===== config.mk =====
export PLATFORM = ihp-sg13g2
export DESIGN_NAME = colour_msg_tx_flat
export DESIGN_NICKNAME = d
export VERILOG_FILES = /design/src/rtl/colour_pkg.sv /design/src/rtl/colour_msg_tx_if.sv /design/src/rtl/uart_tx_byte.sv /design/src/rtl/colour_msg_tx.sv /design/src/flat_wrapper.sv
export SDC_FILE = /design/constraint.sdc
export NUM_CORES = 1
export LEC_CHECK = 0
export BUFFER_PORTS_ARGS = -buffer_cell sg13g2_buf_4
export CAP_MARGIN = 40
export CORE_ASPECT_RATIO = 1.25
export CORE_UTILIZATION = 60
export DETAILED_ROUTE_END_ITERATION = 8
export GPL_TIMING_DRIVEN = 0
export HOLD_SLACK_MARGIN = 0.02
export PLACE_DENSITY = 0.93
export REMOVE_ABC_BUFFERS = 1
export SLEW_MARGIN = 40
export SYNTH_ARGS = -nofsm -noshare
export SYNTH_HDL_FRONTEND = slang
export SYNTH_HIERARCHICAL = 1
export SYNTH_SLANG_ARGS = --single-unit

===== constraint.sdc =====
create_clock -name clk -period 2.3 [get_ports clk]
set_clock_uncertainty 0.15 [all_clocks]
set_input_delay 0.46 -clock clk [delete_from_list [all_inputs] [get_ports clk]]
set_output_delay 0.46 -clock clk [all_outputs]
set_load 0.01 [all_outputs]

===== src/rtl/colour_pkg.sv =====
// colour_pkg: definitions shared by the colour sensor and the colour message transmitter.
//   - sensor colour codes (COL_*)
//   - ASCII characters used in the 4-byte telemetry message (ASCII_*)
//   - transmitter FSM state encoding (state_e)
//   - helpers mapping a colour code / node number to its message character
package colour_pkg;

    localparam logic [2:0] COL_WHITE = 3'b000;
    localparam logic [2:0] COL_RED   = 3'b001;
    localparam logic [2:0] COL_GREEN = 3'b010;
    localparam logic [2:0] COL_BLUE  = 3'b011;

    localparam logic [7:0] ASCII_C    = 8'h43;
    localparam logic [7:0] ASCII_W    = 8'h57;
    localparam logic [7:0] ASCII_R    = 8'h52;
    localparam logic [7:0] ASCII_G    = 8'h47;
    localparam logic [7:0] ASCII_B    = 8'h42;
    localparam logic [7:0] ASCII_X    = 8'h58;
    localparam logic [7:0] ASCII_E    = 8'h45;
    localparam logic [7:0] ASCII_HASH = 8'h23;
    localparam logic [7:0] ASCII_ZERO = 8'h30;
    localparam logic [7:0] ASCII_A    = 8'h41;

    typedef enum logic [2:0] {
        StIdle,
        StReq,
        StWaitValid,
        StLoad,
        StSend,
        StFinish
    } state_e;

    // Codes with bit 2 set are not valid colours and report as 'X'.
    function automatic logic [7:0] colour_char(input logic [2:0] code);
        logic [7:0] ch;
        case (code)
            COL_WHITE: ch = ASCII_W;
            COL_RED:   ch = ASCII_R;
            COL_GREEN: ch = ASCII_G;
            COL_BLUE:  ch = ASCII_B;
            default:   ch = ASCII_X;
        endcase
        return ch;
    endfunction

    // Single hex-style digit: 0-9 then A-F.
    function automatic logic [7:0] node_char(input logic [3:0] id);
        if (id < 4'd10) begin
            return ASCII_ZERO + {4'b0000, id};
        end
        return ASCII_A + {4'b0000, id - 4'd10};
    endfunction

endpackage


===== src/rtl/colour_msg_tx_if.sv =====
// colour_msg_tx_if: bundle between the colour message transmitter, the colour sensor and the
// path/message controller.
//   trigger  : request to measure and report (controller -> tx)
//   node_id  : node number to report (controller -> tx)
//   color    : sensor colour code (sensor -> tx)
//   valid    : sensor result-ready level (sensor -> tx)
//   measure  : restart request to the sensor (tx -> sensor)
//   tx       : UART serial line, idle high (tx -> XBee)
//   busy     : message in progress (tx -> controller)
//   msg_done : one-cycle completion pulse (tx -> controller)
// Modports: master = environment side, slave = transmitter side.
interface colour_msg_tx_if;
    logic       trigger;
    logic [3:0] node_id;
    logic [2:0] color;
    logic       valid;
    logic       measure;
    logic       tx;
    logic       busy;
    logic       msg_done;

    modport master (
        output trigger, node_id, color, valid,
        input  measure, tx, busy, msg_done
    );

    modport slave (
        input  trigger, node_id, color, valid,
        output measure, tx, busy, msg_done
    );
endinterface


===== src/rtl/uart_tx_byte.sv =====
// uart_tx_byte: 8N1 UART transmitter for one byte.
//   clk, rst : clock, asynchronous active-high reset
//   start    : load data and begin a frame (accepted when idle or while done is high)
//   data     : byte to send, LSB first
//   tx       : serial output, idle high
//   done     : one-cycle pulse during the final cycle of the stop bit
// Parameter BIT_DIV: clock cycles per bit (>= 2).
module uart_tx_byte #(
    parameter int unsigned BIT_DIV = 434
) (
    input  logic       clk,
    input  logic       rst,
    input  logic       start,
    input  logic [7:0] data,
    output logic       tx,
    output logic       done
);

    localparam int unsigned CW = (BIT_DIV > 1) ? $clog2(BIT_DIV) : 1;
    localparam logic [CW-1:0] DivLast = CW'(BIT_DIV - 1);

    logic          active_q;
    logic [CW-1:0] div_q;
    logic [3:0]    bit_q;
    logic [9:0]    frame_q;
    logic          tx_q;

    // done coincides with the last stop-bit cycle so a chained start bit follows with no gap.
    assign done = active_q && (bit_q == 4'd9) && (div_q == DivLast);
    assign tx   = tx_q;

    always_ff @(posedge clk or posedge rst) begin
        if (rst) begin
            active_q <= 1'b0;
            div_q    <= '0;
            bit_q    <= 4'd0;
            frame_q  <= 10'd0;
            tx_q     <= 1'b1;
        end else if (start && (!active_q || done)) begin
            frame_q  <= {1'b1, data, 1'b0};
            tx_q     <= 1'b0;
            bit_q    <= 4'd0;
            div_q    <= '0;
            active_q <= 1'b1;
        end else if (active_q) begin
            if (div_q == DivLast) begin
                div_q <= '0;
                if (bit_q == 4'd9) begin
                    active_q <= 1'b0;
                    tx_q     <= 1'b1;
                end else begin
                    bit_q   <= bit_q + 4'd1;
                    frame_q <= {1'b1, frame_q[9:1]};
                    tx_q    <= frame_q[1];
                end
            end else begin
                div_q <= div_q + 1'b1;
            end
        end
    end

endmodule


===== src/rtl/colour_msg_tx.sv =====
// colour_msg_tx: on trigger, requests a colour measurement, latches the result and sends the
// 4-byte ASCII message "C", colour letter, node digit, "#" over an 8N1 UART.
//   clk : system clock
//   rst : asynchronous active-high reset
//   bus : colour_msg_tx_if.slave (trigger/node_id/color/valid in; measure/tx/busy/msg_done out)
// Parameters: BIT_DIV cycles per UART bit; TIMEOUT_CYCLES sensor wait limit.
// Optional macro COLOUR_TIMEOUT_EN: abandon the sensor wait after TIMEOUT_CYCLES and report
// 'E' as the colour letter. Without it the block waits for valid indefinitely.
module colour_msg_tx
    import colour_pkg::*;
#(
    parameter int unsigned BIT_DIV        = 434,
    parameter int unsigned TIMEOUT_CYCLES = 2000000
) (
    input logic            clk,
    input logic            rst,
    colour_msg_tx_if.slave bus
);

    state_e     state_q;
    logic [3:0] node_q;
    logic [2:0] color_q;
    logic [7:0] msg_q [4];
    logic [1:0] byte_q;
    logic       start_q;
    logic       measure_q;
    logic       busy_q;
    logic       done_q;
    logic       timed_out;

    logic       uart_start;
    logic       uart_done;
    logic [7:0] uart_data;

`ifdef COLOUR_TIMEOUT_EN
    localparam int unsigned TW = (TIMEOUT_CYCLES > 1) ? $clog2(TIMEOUT_CYCLES) : 1;
    localparam logic [TW-1:0] TmoLast = TW'(TIMEOUT_CYCLES - 1);

    logic [TW-1:0] tmo_q;
    logic          tmo_hit;
    assign tmo_hit = (tmo_q == TmoLast);
`else
    logic unused_timeout;
    assign timed_out      = 1'b0;
    assign unused_timeout = (TIMEOUT_CYCLES == 0);
`endif

    // First byte is kicked off from the registered start; later bytes chain on the done pulse.
    assign uart_start = start_q || ((state_q == StSend) && uart_done && (byte_q != 2'd3));
    assign uart_data  = msg_q[start_q ? 2'd0 : byte_q + 2'd1];

    assign bus.measure  = measure_q;
    assign bus.busy     = busy_q;
    assign bus.msg_done = done_q;

    uart_tx_byte #(
        .BIT_DIV(BIT_DIV)
    ) u_uart (
        .clk  (clk),
        .rst  (rst),
        .start(uart_start),
        .data (uart_data),
        .tx   (bus.tx),
        .done (uart_done)
    );

    always_ff @(posedge clk or posedge rst) begin
        if (rst) begin
            state_q   <= StIdle;
            node_q    <= 4'd0;
            color_q   <= 3'd0;
            for (int i = 0; i < 4; i++) begin
                msg_q[i] <= 8'h00;
            end
            byte_q    <= 2'd0;
            start_q   <= 1'b0;
            measure_q <= 1'b0;
            busy_q    <= 1'b0;
            done_q    <= 1'b0;
`ifdef COLOUR_TIMEOUT_EN
            tmo_q     <= '0;
            timed_out <= 1'b0;
`endif
        end else begin
            start_q <= 1'b0;
`ifdef COLOUR_TIMEOUT_EN
            if ((state_q == StReq) || (state_q == StWaitValid)) begin
                tmo_q <= tmo_q + 1'b1;
            end
`endif
            case (state_q)
                StIdle: begin
                    if (bus.trigger) begin
                        node_q    <= bus.node_id;
                        busy_q    <= 1'b1;
                        measure_q <= 1'b1;
                        state_q   <= StReq;
`ifdef COLOUR_TIMEOUT_EN
                        tmo_q     <= '0;
                        timed_out <= 1'b0;
`endif
                    end
                end
                StReq: begin
                    // measure stays up until the sensor acknowledges by dropping valid.
                    if (!bus.valid) begin
                        measure_q <= 1'b0;
                        state_q   <= StWaitValid;
                    end
`ifdef COLOUR_TIMEOUT_EN
                    if (tmo_hit) begin
                        measure_q <= 1'b0;
                        timed_out <= 1'b1;
                        state_q   <= StLoad;
                    end
`endif
                end
                StWaitValid: begin
                    if (bus.valid) begin
                        color_q <= bus.color;
                        state_q <= StLoad;
                    end
`ifdef COLOUR_TIMEOUT_EN
                    else if (tmo_hit) begin
                        timed_out <= 1'b1;
                        state_q   <= StLoad;
                    end
`endif
                end
                StLoad: begin
                    msg_q[0] <= ASCII_C;
                    msg_q[1] <= timed_out ? ASCII_E : colour_char(color_q);
                    msg_q[2] <= node_char(node_q);
                    msg_q[3] <= ASCII_HASH;
                    byte_q   <= 2'd0;
                    start_q  <= 1'b1;
                    state_q  <= StSend;
                end
                StSend: begin
                    if (uart_done) begin
                        if (byte_q == 2'd3) begin
                            done_q  <= 1'b1;
                            busy_q  <= 1'b0;
                            state_q <= StFinish;
                        end else begin
                            byte_q <= byte_q + 2'd1;
                        end
                    end
                end
                StFinish: begin
                    done_q  <= 1'b0;
                    state_q <= StIdle;
                end
                default: state_q <= StIdle;
            endcase
        end
    end

endmodule


===== src/flat_wrapper.sv =====
// flat-port wrapper written by rule: the top's interface ports become plain ports
module colour_msg_tx_flat import colour_pkg::*;
#(
    parameter int unsigned BIT_DIV        = 434,
    parameter int unsigned TIMEOUT_CYCLES = 2000000
)
  (clk, rst, bus_trigger, bus_node_id, bus_color, bus_valid, bus_measure, bus_tx, bus_busy, bus_msg_done);
  colour_msg_tx_if bus_i ();
  input logic clk;
  input logic rst;
  input wire logic [$bits(bus_i.trigger)-1:0] bus_trigger;
  input wire logic [$bits(bus_i.node_id)-1:0] bus_node_id;
  input wire logic [$bits(bus_i.color)-1:0] bus_color;
  input wire logic [$bits(bus_i.valid)-1:0] bus_valid;
  output wire logic [$bits(bus_i.measure)-1:0] bus_measure;
  output wire logic [$bits(bus_i.tx)-1:0] bus_tx;
  output wire logic [$bits(bus_i.busy)-1:0] bus_busy;
  output wire logic [$bits(bus_i.msg_done)-1:0] bus_msg_done;
  assign bus_i.trigger = bus_trigger;
  assign bus_i.node_id = bus_node_id;
  assign bus_i.color = bus_color;
  assign bus_i.valid = bus_valid;
  assign bus_measure = bus_i.measure;
  assign bus_tx = bus_i.tx;
  assign bus_busy = bus_i.busy;
  assign bus_msg_done = bus_i.msg_done;
  colour_msg_tx #(.BIT_DIV(BIT_DIV), .TIMEOUT_CYCLES(TIMEOUT_CYCLES)) u_core (.clk(clk), .rst(rst), .bus(bus_i));
endmodule

Word level (Yosys, flattened, before mapping)
Cells that the tools add are included.
Widths: inputs -> output; s select.
{"block": "totals", "wordCells": 116, "out_inout_bits": 4, "register_bits": 58, "input_bits": 11}
{"block": "classes", "n_bitwise": 1, "magnitude_cmp": 2, "n_mux": 47, "n_addsub": 6, "eq_ne": 19, "n_reduce_logical": 25}
{"cell": "$mux 10", "count": 4}
{"cell": "$mux 8", "count": 4}
{"cell": "$mux 9", "count": 3}
{"cell": "$pmux 5 s4", "count": 1}
{"cell": "$mux 1", "count": 17}
{"cell": "$bmux 8 s2", "count": 1}
{"cell": "$mux 4", "count": 4}
{"cell": "$mux 3", "count": 5}
{"cell": "$pmux 3 s5", "count": 1}
{"cell": "$ne 2x2->1 const B", "count": 7}
{"cell": "$eq 3x2->1 const B", "count": 4}
{"cell": "$reduce_and 3->1", "count": 4}
{"cell": "$reduce_bool 2->1", "count": 6}
{"cell": "$add 9x1->9 const B", "count": 1}
{"cell": "$eq 9x9->1 const B", "count": 1}
{"cell": "$add 7x4->8 const A", "count": 1}
{"cell": "$add 6x4->7 const A", "count": 1}
{"cell": "$eq 3x1->1 const B", "count": 2}
{"cell": "$eq 3x3->1 const B", "count": 2}
{"cell": "$logic_not 3->1", "count": 2}
{"cell": "$mux 2", "count": 3}
{"cell": "$pmux 1 s2", "count": 3}
{"cell": "$reduce_and 2->1", "count": 3}
{"cell": "$logic_and 1x1->1", "count": 5}
{"cell": "other kinds (14)", "count": 15}

Depth between registers and ports, before layout
Gate-level depths: netlist of run 1.
{"block": "depth", "depth_word": 9, "ltp_mapped": 13}

Hierarchy
The synthesis of run 1 kept the hierarchy.
{"module": "colour_msg_tx", "instances": 1, "area_each_um2": 2487.5, "seq_area_each_um2": 1322.7, "cells_each": 135}
{"module": "uart_tx_byte", "instances": 1, "area_each_um2": 2326.1, "seq_area_each_um2": 1175.7, "cells_each": 148}

Worst setup path after synthesis of run 1
No wires, ideal clock.
{"block": "synth_path", "kind": "flip-flop to flip-flop", "from": "reg u_core.u_uart.bit_q[0]", "to": "reg u_core.u_uart.bit_q[1]", "setup_slack_ns": 0.315, "arrival_ns": 1.708, "stages_incl_launch_ff": 13, "setup_time_ns": 0.126, "synth_period_minus_slack_ns": 1.985, "cell_sequence": "dfrbpq_1 -> nor2b_1 -> and2_1 -> nand3_1 -> nor3_1 -> nand4_1 -> nand2b_1 -> nor2_1 -> a21o_1 -> a221oi_1 -> buf_2 -> nand3_1 -> a21oi_1"}
{"block": "synth_between", "elab_chain_cells": 9}
{"element": "start, declared", "line_no": "uart_tx_byte.sv:24", "rtl": "logic [3:0] bit_q;"}
{"element": "start signal, assigned", "line_no": "uart_tx_byte.sv:52", "rtl": "bit_q <= bit_q + 4'd1;"}
{"element": "$eq 4x4->1 (*)", "line_no": "uart_tx_byte.sv:29", "rtl": "assign done = active_q && (bit_q == 4'd9) && (div_q == DivLast);"}
{"element": "$logic_and 1x1->1 (*) (2 in a row)", "line_no": "uart_tx_byte.sv:29"}
{"element": "named net u_core.uart_done", "line_no": "colour_msg_tx.sv:32", "rtl": "logic uart_done;"}
{"element": "$logic_and 1x1->1 (*) (2 in a row)", "line_no": "colour_msg_tx.sv:49", "rtl": "assign uart_start = start_q || ((state_q == StSend) && uart_done && (byte_q != 2'd3));"}
{"element": "$logic_or 1x1->1 (*)", "line_no": "colour_msg_tx.sv:49"}
{"element": "named net u_core.uart_start", "line_no": "colour_msg_tx.sv:31", "rtl": "logic uart_start;"}
{"element": "$logic_and 1x1->1 (*)", "line_no": "uart_tx_byte.sv:39", "rtl": "end else if (start && (!active_q || done)) begin"}
{"element": "$ne 2x1->1 (no line) or $reduce_bool 2->1 (tied branches)"}
{"element": "$reduce_and 3->1 (no line)"}
The timed path passes the listed nets; every way through them passes the cells marked *. The select of a mux whose other input is x is not followed.
A chain may end at the register's enable or synchronous reset.

Worst setup path after layout of run 1
{"block": "layout_path", "from": "reg u_core.u_uart.bit_q[3]", "to": "reg u_core.u_uart.bit_q[2]"}
The elaborated chain is that of the path after synthesis.

==> results of run 1 <==
-- cell type report --
cell class                      instances  area, sq um  area share [%]
Multi-Input combinational cell        199         2034           38.94
Clock inverter                          5        27.22          0.5210
Clock buffer                            9        130.6           2.501
Timing Repair Buffer                   42        415.5           7.954
Sequential cell                        51         2500           47.86
Inverter                               20        108.9           2.084
Tie cell                                1        7.258          0.1389
-- flip-flops by register name (all words and copies together) (netlist names), 2 cells and up --
| name | flops |
|---|---|
| u_core/msg_q | 11 |
| u_core/u_uart/bit_q | 4 |
| u_core/color_q | 3 |
| u_core/u_uart/frame_q | 9 |
| u_core/node_q | 4 |
| u_core/state_q | 3 |
| u_core/byte_q | 2 |
| u_core/u_uart/div_q | 9 |
-- metrics by stage --
stage / area [sq um] / power (mW) / cells / setup TNS [ps] / setup WS [ps]
4_1_cts: 5204 / 1.550 / 326 / 0 / 36.10
3_5_place_dp: 5031 / 1.216 / 312 / -838.5 / -149.8
5_1_grt: 5224 / 1.585 / 327 / 0 / 6.086
6_report: 5224 / 1.541 / 327 / 0 / 234.6
3_3_place_gp: 4835 / 1.211 / 285 / -2573 / -255.9
2_1_floorplan: 4632 / 1.197 / 271 / 0 / 194.2
-- layout by cell type, fill, tap and decap left out, types with 3 or more instances in the layout --
| cell type | n |
|---|---|
| dfrbpq_1 | 50 |
| nand2_1 | 29 |
| inv_1 | 25 |
| buf_4 | 23 |
| o21ai_1 | 23 |
| buf_1 | 23 |
| nand2b_1 | 18 |
| nand3_1 | 17 |
| a21oi_1 | 15 |
| nor2b_1 | 14 |
| nor2_1 | 12 |
| mux2_1 | 11 |
| a21o_1 | 10 |
| nand4_1 | 7 |
| nor3_1 | 5 |
| and4_1 | 5 |
| buf_2 | 5 |
| a221oi_1 | 4 |
| and2_1 | 4 |
| nor2b_2 | 4 |
| nand3b_1 | 3 |
| xor2_1 | 3 |
-- cells in the mapped netlist --
library cell  count
a21o_1           10
a21oi_1          15
a221oi_1          4
a22oi_1           2
and2_1            5
and4_1            5
buf_1             5
buf_16            1
buf_2             1
buf_4             3
buf_8             2
dfrbpq_1         51
inv_1            20
mux2_1           11
nand2_1          29
nand2_2           1
nand2b_1         18
nand2b_2          1
nand3_1          17
nand3b_1          3
nand4_1           7
nor2_1           13
nor2_2            1
nor2b_1          15
nor2b_2           3
nor3_1            6
nor3_2            1
nor4_1            1
nor4_2            1
o21ai_1          23
or2_2             1
or4_1             1
tielo             1
xnor2_1           2
xor2_1            3
-- repair_timing --
item                                    CTS  global route
endpoints found under the setup margin   10            11
setup buffers                             0             1
pin swaps                                 0             2
resized for setup                         4             6
gates cloned                              0             0
-- final timing paths --
kind | slack, ps | depth (start not counted) | end | startpoint
worst min register to register | 140 | 2 | u_core/bus.msg_done | u_core/bus.msg_done
min in group asynchronous | 460 | 3 | u_core/msg_q[24] | rst
worst min-delay path | 140 | 2 | u_core/bus.msg_done | u_core/bus.msg_done
worst max register to register | 230 | 12 | u_core/u_uart/bit_q[2] | u_core/u_uart/bit_q[3]
max in group asynchronous | 1150 | 4 | u_core/msg_q[17] | rst
worst max-delay path | 230 | 12 | u_core/u_uart/bit_q[2] | u_core/u_uart/bit_q[3]
-- critical path, delay by kind of cell (launching register included) --
kind / cells / cell delay (ps)
buf+inv: 2 / 360
simple gates: 9 / 1130
flops: 1 / 190
compound gates: 1 / 110
-- cells by family after synthesis --
| kind of cell | synth area share (%) |
|---|---|
| buffers and inverters | 6.031 |
| multiplexers | 4.146 |
| other | 0.1508 |
| XOR/XNOR | 1.508 |
| AND/OR/NAND/NOR | 24.80 |
| AO/OA/AOI/OAI | 11.46 |
| flip-flops | 51.90 |
-- where the power goes --
group          switching (mW)  internal (mW)
sequential            0.00283           1.16
combinational          0.0187         0.0172
clock                   0.189          0.151
-- routing by layer --
layer | wire, um | global-route usage [%] | up-vias
Metal1 | - | - | 1095
Metal2 | 4299 | 21.57 | 1005
Metal3 | 2924 | 9.679 | 101
Metal4 | 554 | 0.2434 | 0
Metal5 | 0 | 0 | -
==> results.py, run 1 <==
metrics = {
    "outcome": {
        "status": "finished clean",
    },
    "synthesis": {
        "yosysTopAreaCell": "dfrbpq_1",
        "synth_area_leaders": "dfrbpq_1, nand2_1, o21ai_1",
        "synth.avg_cell_area_sq_um": 17.01,
        "synth_area_sq_mm": 0.004814,
        "netlist-cell-type-count": 35,
        "synth_top_area_share_pct": 51.90,
        "seq_area_frac_synth_pct": 51.90,
        "ys_seq_elements": 51,
        "postSynthCellCount": 283,
        "ys_warn_count": 5,
    },
    "finish": {
        "nNetsFinal": 335,
        "antenna_cells": 0,
        "area_delta_synth_final_pct": 8.519,
        "utilization_pct": 66.71,
        "num-fill-cells": 371,
        "drive_gt1_share_pct": 12.84,
    },
    "detailed_routing": {
        "wl_per_cell_um": 23.79,
        "first_pass_iters": 4,
        "drtAntennaViolNets": 0,
        "drt_iter0_drc": 246,
        "drc_errors": 0,
        "detail_route.vias_per_cell": 6.731,
        "routed_wl_um": 7778,
        "vias": 2201,
    },
    "global_routing": {
        "grt_max_degree": 9,
        "grt_pass1_wl_um": 13090,
        "grt_overflow": 0,
        "track_usage_pct": 7.541,
        "antenna_found_initial": 0,
        "grt_pass1_vias": 2132,
    },
    "floorplan": {
        "die_y_um": 135.1,
        "fp.dieW_um": 115.1,
        "rows": 26,
        "start_util_pct": 61.47,
        "taps": 0,
        "die_area_sq_mm": 0.01556,
        "ios": 15,
        "core_area_sq_mm": 0.007831,
    },
    "sta": {
        "hold_viol": 0,
        "finalSetupViolations": 0,
        "relSlewSlack_pct": 90.02,
        "worst_slew_pin_slew_ps": 250.2,
        "period_needed_ps": 2065,
        "fanout_violations": 0,
        "rsz0062_at_grt": "false",
        "slew_violations": 0,
        "max_freq_mhz": 484.2,
        "period_share_pct": 89.80,
        "hold_ws_ps": 144.3,
    },
    "pwr": {
        "power_density_mw_per_mm2": 295.1,
        "ir_worst_vdd_mv": 1.770,
        "power_leakage_nw": 194.0,
    },
    "worst_setup_path": {
        "startpoint_type": "register",
        "cp_cell_sequence": "nor2b_1 -> and2_2 -> nand3_1 -> nor3_2 -> nand4_1 -> nand2b_1 -> and4_1 -> a21o_1 -> buf_1 -> buf_2 -> nand3b_1 -> nand3_1",
        "critPathKind": "reg2reg",
        "critPathSlowestCell": "dfrbpq_1",
        "worst_setup_path_end_kind": "register",
        "crit_top_cell": "nand3_1",
        "crit_fanout": 8,
        "crit_arrival_ps": 2040,
        "cp.required_ps": 2270,
        "slowest_delay_ps": 190,
    },
    "placement": {
        "place_congestion": 0.4714,
        "port_buffers": 14,
        "hpwl_um": 5853,
    },
    "clocking": {
        "cts_root_buffer": "buf_4",
        "htreeDepth": 3,
        "clock_path_buffers": 2,
        "clock-sinks": 51,
        "clk_latency_ps": 230,
        "cts_tree": "done",
        "clk_pin_slew_ps": 50,
        "hold_buffers": 0,
        "cts_made_buffers": 9,
    },
    "worst_hold_path": {
        "min_path_type": "reg2reg",
    },
    "run": {
        "drv_cap": 0,
    },
}
Power figures use the tool's default switching activity.
==> run 2: changes to the inputs <==
--- a/config.mk
+++ b/config.mk
@@ -5,16 +5,15 @@
 export SDC_FILE = /design/constraint.sdc
 export NUM_CORES = 1
 export LEC_CHECK = 0
-export BUFFER_PORTS_ARGS = -buffer_cell sg13g2_buf_4
 export CAP_MARGIN = 40
 export CORE_ASPECT_RATIO = 1.25
-export CORE_UTILIZATION = 60
+export CORE_UTILIZATION = 56
 export DETAILED_ROUTE_END_ITERATION = 8
+export DONT_BUFFER_PORTS = 1
 export GPL_TIMING_DRIVEN = 0
 export HOLD_SLACK_MARGIN = 0.02
-export PLACE_DENSITY = 0.93
+export PLACE_DENSITY = 0.9
 export REMOVE_ABC_BUFFERS = 1
-export SLEW_MARGIN = 40
 export SYNTH_ARGS = -nofsm -noshare
 export SYNTH_HDL_FRONTEND = slang
 export SYNTH_HIERARCHICAL = 1
==> constraint.sdc (replaced) <==
create_clock -name clk -period 1.7 [get_ports clk]
set_clock_uncertainty 0.15 [all_clocks]
set_input_delay 0.34 -clock clk [delete_from_list [all_inputs] [get_ports clk]]
set_output_delay 0.34 -clock clk [all_outputs]
set_load 0.01 [all_outputs]
==> results.py, run 2 (synthesis gave the netlist of run 1 again) <==
metrics = {
    "global_routing": {
        "grt_max_degree": 9,
        "track_usage_pct": 7.272,
        "grt_pass1_vias": 2116,
        "grt_pass1_wl_um": 13240,
        "antenna_found_initial": 0,
        "grt_overflow": 0,
    },
    "sta": {
        "slew_violations": 0,
        "finalWorstSetupSlack_ps": -201.0,
        "max_freq_mhz": 526.0,
        "period_needed_ps": 1901,
        "period_share_pct": 111.8,
        "worst_slew_pin_slew_ps": 271.2,
        "relSlewSlack_pct": 89.18,
        "finalSetupViolations": 17,
        "rsz0062_at_grt": "true",
        "hold_ws_ps": 83.18,
        "fanout_violations": 0,
        "hold_viol": 0,
    },
    "detailed_routing": {
        "first_pass_iters": 4,
        "routed_wl_um": 8109,
        "wl_per_cell_um": 24.06,
        "vias": 2224,
        "detail_route.vias_per_cell": 6.599,
        "drtAntennaViolNets": 0,
        "drc_errors": 0,
        "drt_iter0_drc": 262,
    },
    "floorplan": {
        "start_util_pct": 57.13,
        "taps": 0,
        "rows": 27,
        "die_area_sq_mm": 0.01635,
        "ios": 15,
        "core_area_sq_mm": 0.008426,
        "die_y_um": 138.7,
        "fp.dieW_um": 117.9,
    },
    "finish": {
        "final-seq-area_sq_mm": 0.002506,
        "largest_reg_flops": 11,
        "layout_commonest_cell": "dfrbpq_1",
        "top_regs": "u_core/msg_q (11), u_core/u_uart/div_q (9), u_core/u_uart/frame_q (9)",
        "area_delta_synth_final_pct": 9.725,
        "top_register": "u_core/msg_q",
        "drive_gt1_share_pct": 10.98,
        "nNetsFinal": 345,
        "antenna_cells": 0,
        "num-fill-cells": 410,
        "layout_common_cells": "dfrbpq_1, buf_1, nand2_1",
        "multi_input_area_sq_mm": 0.002039,
    },
    "worst_setup_path": {
        "cp.required_ps": 1660,
        "rrSetupSlack_ps": -200,
        "crit_family": "simple AND/OR/NAND/NOR gates",
        "timing.critical_path.buf_inv": 2,
        "slowest_delay_ps": 190,
        "r2r-end": "u_core/u_uart/bit_q[3]",
        "crit_fanout": 8,
        "crit_top_cell": "nand3_1",
        "crit_arrival_ps": 1860,
        "r2r_start": "u_core/u_uart/bit_q[0]",
        "reg2reg_depth": 13,
        "critPathKind": "reg2reg",
        "cp_cell_sequence": "nor2b_2 -> and2_2 -> nand3_1 -> nor3_2 -> nand4_1 -> nand2b_1 -> nor2_2 -> a21o_1 -> a221oi_1 -> buf_2 -> buf_8 -> nand3_1 -> a21oi_1",
        "worst_setup_path_end_kind": "register",
        "startpoint_type": "register",
        "critPathSlowestCell": "dfrbpq_2",
    },
    "clocking": {
        "clock_path_buffers": 2,
        "cts_root_buffer": "buf_4",
        "cts_tree": "done",
        "clk_pin_slew_ps": 50,
        "htreeDepth": 3,
        "hold_buffers": 0,
        "cts_made_buffers": 9,
        "clock-sinks": 51,
        "clk_latency_ps": 230,
    },
    "pwr": {
        "design_power_total_mw": 2.084,
        "power_density_mw_per_mm2": 394.6,
        "power_leakage_nw": 228.3,
        "ir_worst_vdd_mv": 9.925,
    },
    "placement": {
        "port_buffers": 0,
        "place_congestion": 0.4663,
        "dp_slack_ps": -846.6,
        "hpwl_um": 5351,
    },
    "worst_hold_path": {
        "whs_path_depth": 1,
        "min_to": "u_core/color_q[2]",
        "hp-start": "bus_color[2]",
        "min_path_type": "in2reg",
    },
    "outcome": {
        "failed_checks": "negative setup slack",
        "status": "finished, violations left",
    },
    "run": {
        "drv_cap": 0,
    },
}
==> run 2: worst max path at each step <==
stage                           start                      to  slack [ps]  depth (start not counted)
6_report       u_core/u_uart/bit_q[0]  u_core/u_uart/bit_q[3]        -200                         13
3_5_place_dp   u_core/u_uart/active_q  u_core/u_uart/bit_q[3]        -850                         13
4_1_cts        u_core/u_uart/bit_q[0]  u_core/u_uart/bit_q[1]        -110                         13
5_1_grt        u_core/u_uart/bit_q[0]  u_core/u_uart/bit_q[3]        -320                         13
3_3_place_gp   u_core/u_uart/bit_q[0]  u_core/u_uart/bit_q[1]        -880                         11
2_1_floorplan  u_core/u_uart/bit_q[0]  u_core/u_uart/bit_q[3]        -410                         11
==> run 2: routing by layer <==
metal | share of wire, % | routed length [um] | global-route usage [%] | vias to the layer above
Metal1 | - | - | - | 1116
Metal2 | 55 | 4424 | 21.21 | 1019
Metal3 | 38 | 3094 | 9.288 | 84
Metal4 | 6.5 | 528 | 0.08633 | 5
Metal5 | 0.75 | 61 | 0 | -
==> run 2: final cells by class <==
cell class,instances,area share (%)
Tie cell,1,0.1374
Sequential cell,51,47.44
Multi-Input combinational cell,199,38.61
Clock inverter,5,0.5153
Clock buffer,9,2.473
Timing Repair Buffer,52,8.726
Inverter,20,2.095
==> run 2: what timing repair did <==
action / in CTS / in global routing
setup buffers: 29 / 7
pin swaps: 19 / 5
resized for setup: 24 / 3
setup endpoints to repair: 27 / 21
==> run 2: power breakdown <==
| group | internal [mW] | total, mW | switching [mW] |
|---|---|---|---|
| Sequential | 1.57 | 1.58 | 0.00356 |
| Combinational | 0.0126 | 0.0350 | 0.0224 |
| Clock | 0.204 | 0.471 | 0.267 |
| Total | 1.79 | 2.08 | 0.293 |
==> run 2: stage by stage <==
step	std cells	cell area, sq um	utilization [%]	TNS (ps)
3_5_place_dp	298	4828	57.30	-12930
2_1_floorplan	271	4632	-	-4697
6_report	337	5282	62.68	-1775
3_3_place_gp	271	4632	54.97	-12840
4_1_cts	337	5269	62.53	-959.1
5_1_grt	337	5282	62.68	-4049
==> run 3: changes to the inputs <==
--- a/config.mk
+++ b/config.mk
@@ -6,13 +6,12 @@
 export NUM_CORES = 1
 export LEC_CHECK = 0
 export CAP_MARGIN = 40
-export CORE_ASPECT_RATIO = 1.25
 export CORE_UTILIZATION = 56
 export DETAILED_ROUTE_END_ITERATION = 8
 export DONT_BUFFER_PORTS = 1
 export GPL_TIMING_DRIVEN = 0
 export HOLD_SLACK_MARGIN = 0.02
-export PLACE_DENSITY = 0.9
+export PLACE_DENSITY_LB_ADDON = 0.3
 export REMOVE_ABC_BUFFERS = 1
 export SYNTH_ARGS = -nofsm -noshare
 export SYNTH_HDL_FRONTEND = slang
==> results.py, run 3 (synthesis gave the netlist of run 1 again) <==
metrics = {
    "sta": {
        "relSlewSlack_pct": 88.87,
        "period_needed_ps": 1871,
        "rsz0062_at_grt": "true",
        "hold_ws_ps": 80.06,
        "fanout_violations": 0,
        "slew_violations": 0,
        "finalWorstSetupSlack_ps": -171.3,
        "tns_ps": -1659,
        "max_freq_mhz": 534.4,
        "finalSetupViolations": 14,
        "period_share_pct": 110.1,
        "hold_viol": 0,
        "worst_slew_pin_slew_ps": 279.1,
    },
    "clocking": {
        "clock-sinks": 51,
        "hold_buffers": 0,
        "clock_path_buffers": 2,
        "cts_made_buffers": 9,
        "cts_root_buffer": "buf_4",
        "clk_latency_ps": 240,
        "clk_pin_slew_ps": 50,
        "htreeDepth": 3,
        "cts_tree": "done",
    },
    "finish": {
        "area_delta_synth_final_pct": 9.122,
        "fin_cells": 336,
        "utilization_pct": 62.83,
        "nNetsFinal": 344,
        "drive_gt1_share_pct": 11.01,
        "final-seq-area_sq_mm": 0.002504,
        "num-fill-cells": 437,
        "largest_reg_flops": 11,
        "multi_input_area_sq_mm": 0.002059,
        "layout_common_cells": "dfrbpq_1, buf_1, nand2_1",
        "top_register": "u_core/msg_q",
        "antenna_cells": 0,
        "layout_commonest_cell": "dfrbpq_1",
        "top_regs": "u_core/msg_q (11), u_core/u_uart/div_q (9), u_core/u_uart/frame_q (9)",
        "final_area_sq_mm": 0.005253,
    },
    "outcome": {
        "failed_checks": "negative setup slack",
        "status": "finished, violations left",
    },
    "global_routing": {
        "grt_overflow": 0,
        "grt_pass1_wl_um": 13120,
        "track_usage_pct": 7.200,
        "antenna_found_initial": 0,
        "grt_pass1_vias": 2174,
        "grt_max_degree": 9,
    },
    "pwr": {
        "design_power_total_mw": 2.077,
        "power_leakage_nw": 217.9,
        "ir_worst_vdd_mv": 2.919,
        "power_density_mw_per_mm2": 395.5,
    },
    "floorplan": {
        "rows": 24,
        "fp.dieW_um": 127.7,
        "die_area_sq_mm": 0.01631,
        "taps": 0,
        "ios": 15,
        "die_y_um": 127.7,
        "start_util_pct": 57.57,
        "core_area_sq_mm": 0.008361,
    },
    "worst_setup_path": {
        "startpoint_type": "register",
        "worst_setup_path_end_kind": "register",
        "critPathKind": "reg2reg",
        "crit_arrival_ps": 1850,
        "cp.required_ps": 1670,
        "crit_top_cell": "a21o_1",
        "slowest_delay_ps": 190,
        "critPathSlowestCell": "dfrbpq_1",
        "crit_fanout": 8,
        "cp_cell_sequence": "nor2b_2 -> and2_2 -> nand3_1 -> nor3_2 -> nand4_1 -> nand2b_1 -> nor2_2 -> a21o_1 -> a221oi_1 -> buf_4 -> a21o_1 -> a21oi_1",
    },
    "placement": {
        "place_area_sq_mm": 0.004821,
        "dp_slack_ps": -697.4,
        "place_inst": 297,
        "place_congestion": 0.4703,
        "hpwl_um": 5184,
        "port_buffers": 0,
    },
    "detailed_routing": {
        "metal2Wirelength_um": 4161,
        "drc_errors": 0,
        "drt_iter0_drc": 85,
        "wl_metal4_um": 235,
        "detail_route.vias_per_cell": 6.336,
        "vias": 2129,
        "routed_wl_um": 7664,
        "drtAntennaViolNets": 0,
        "wl_metal3_um": 3268,
        "first_pass_iters": 4,
        "wl_per_cell_um": 22.81,
    },
    "worst_hold_path": {
        "min_path_type": "in2reg",
    },
    "run": {
        "drv_cap": 0,
    },
}
## run 3: per-layer routing
| metal | part of all wire, % | vias to the layer above | GRT usage [%] |
|---|---|---|---|
| Metal1 | - | 1113 | - |
| Metal5 | 0 | - | 0 |
| Metal3 | 43 | 42 | 10.48 |
| Metal4 | 3.1 | 0 | 0.05889 |
| Metal2 | 54 | 974 | 19.35 |
## run 3: timing repair
action,CTS,global route
pin swaps,20,4
gates resized for setup,15,8
endpoints found under the hold margin,0,0
setup buffers,38,3
endpoints found under the setup margin,26,25
## run 3: power breakdown
| part | switching, mW | total, mW | internal, mW |
|---|---|---|---|
| Clock | 0.260 | 0.464 | 0.204 |
| Sequential | 0.00367 | 1.58 | 1.58 |
| Combinational | 0.0226 | 0.0348 | 0.0122 |
## run 3: cell type report
class	instances	area share [%]
Timing Repair Buffer	51	7.910
Clock buffer	9	2.487
Tie cell	1	0.1382
Multi-Input combinational cell	199	39.21
Clock inverter	5	0.5181
Sequential cell	51	47.67
Inverter	20	2.073
## run 3: critical path: cells and delay by family (launching register included)
family	cells	cell delay (ps)
flip-flops	1	190
buffers and inverters	1	190
AO/OA/AOI/OAI	4	430
AND/OR/NAND/NOR	7	800
## run 3: final timing paths
check	end	slack, ps	from	depth (start not counted)
max reg2reg	u_core/u_uart/bit_q[3]	-170	u_core/u_uart/bit_q[3]	12
max	u_core/u_uart/bit_q[3]	-170	u_core/u_uart/bit_q[3]	12
min in group asynchronous	u_core/u_uart/tx	270	rst	2
min	u_core/node_q[1]	80	bus_node_id[1]	1
max in group asynchronous	u_core/color_q[2]	740	rst	3
min reg2reg	u_core/msg_q[10]	140	u_core/msg_q[10]	2
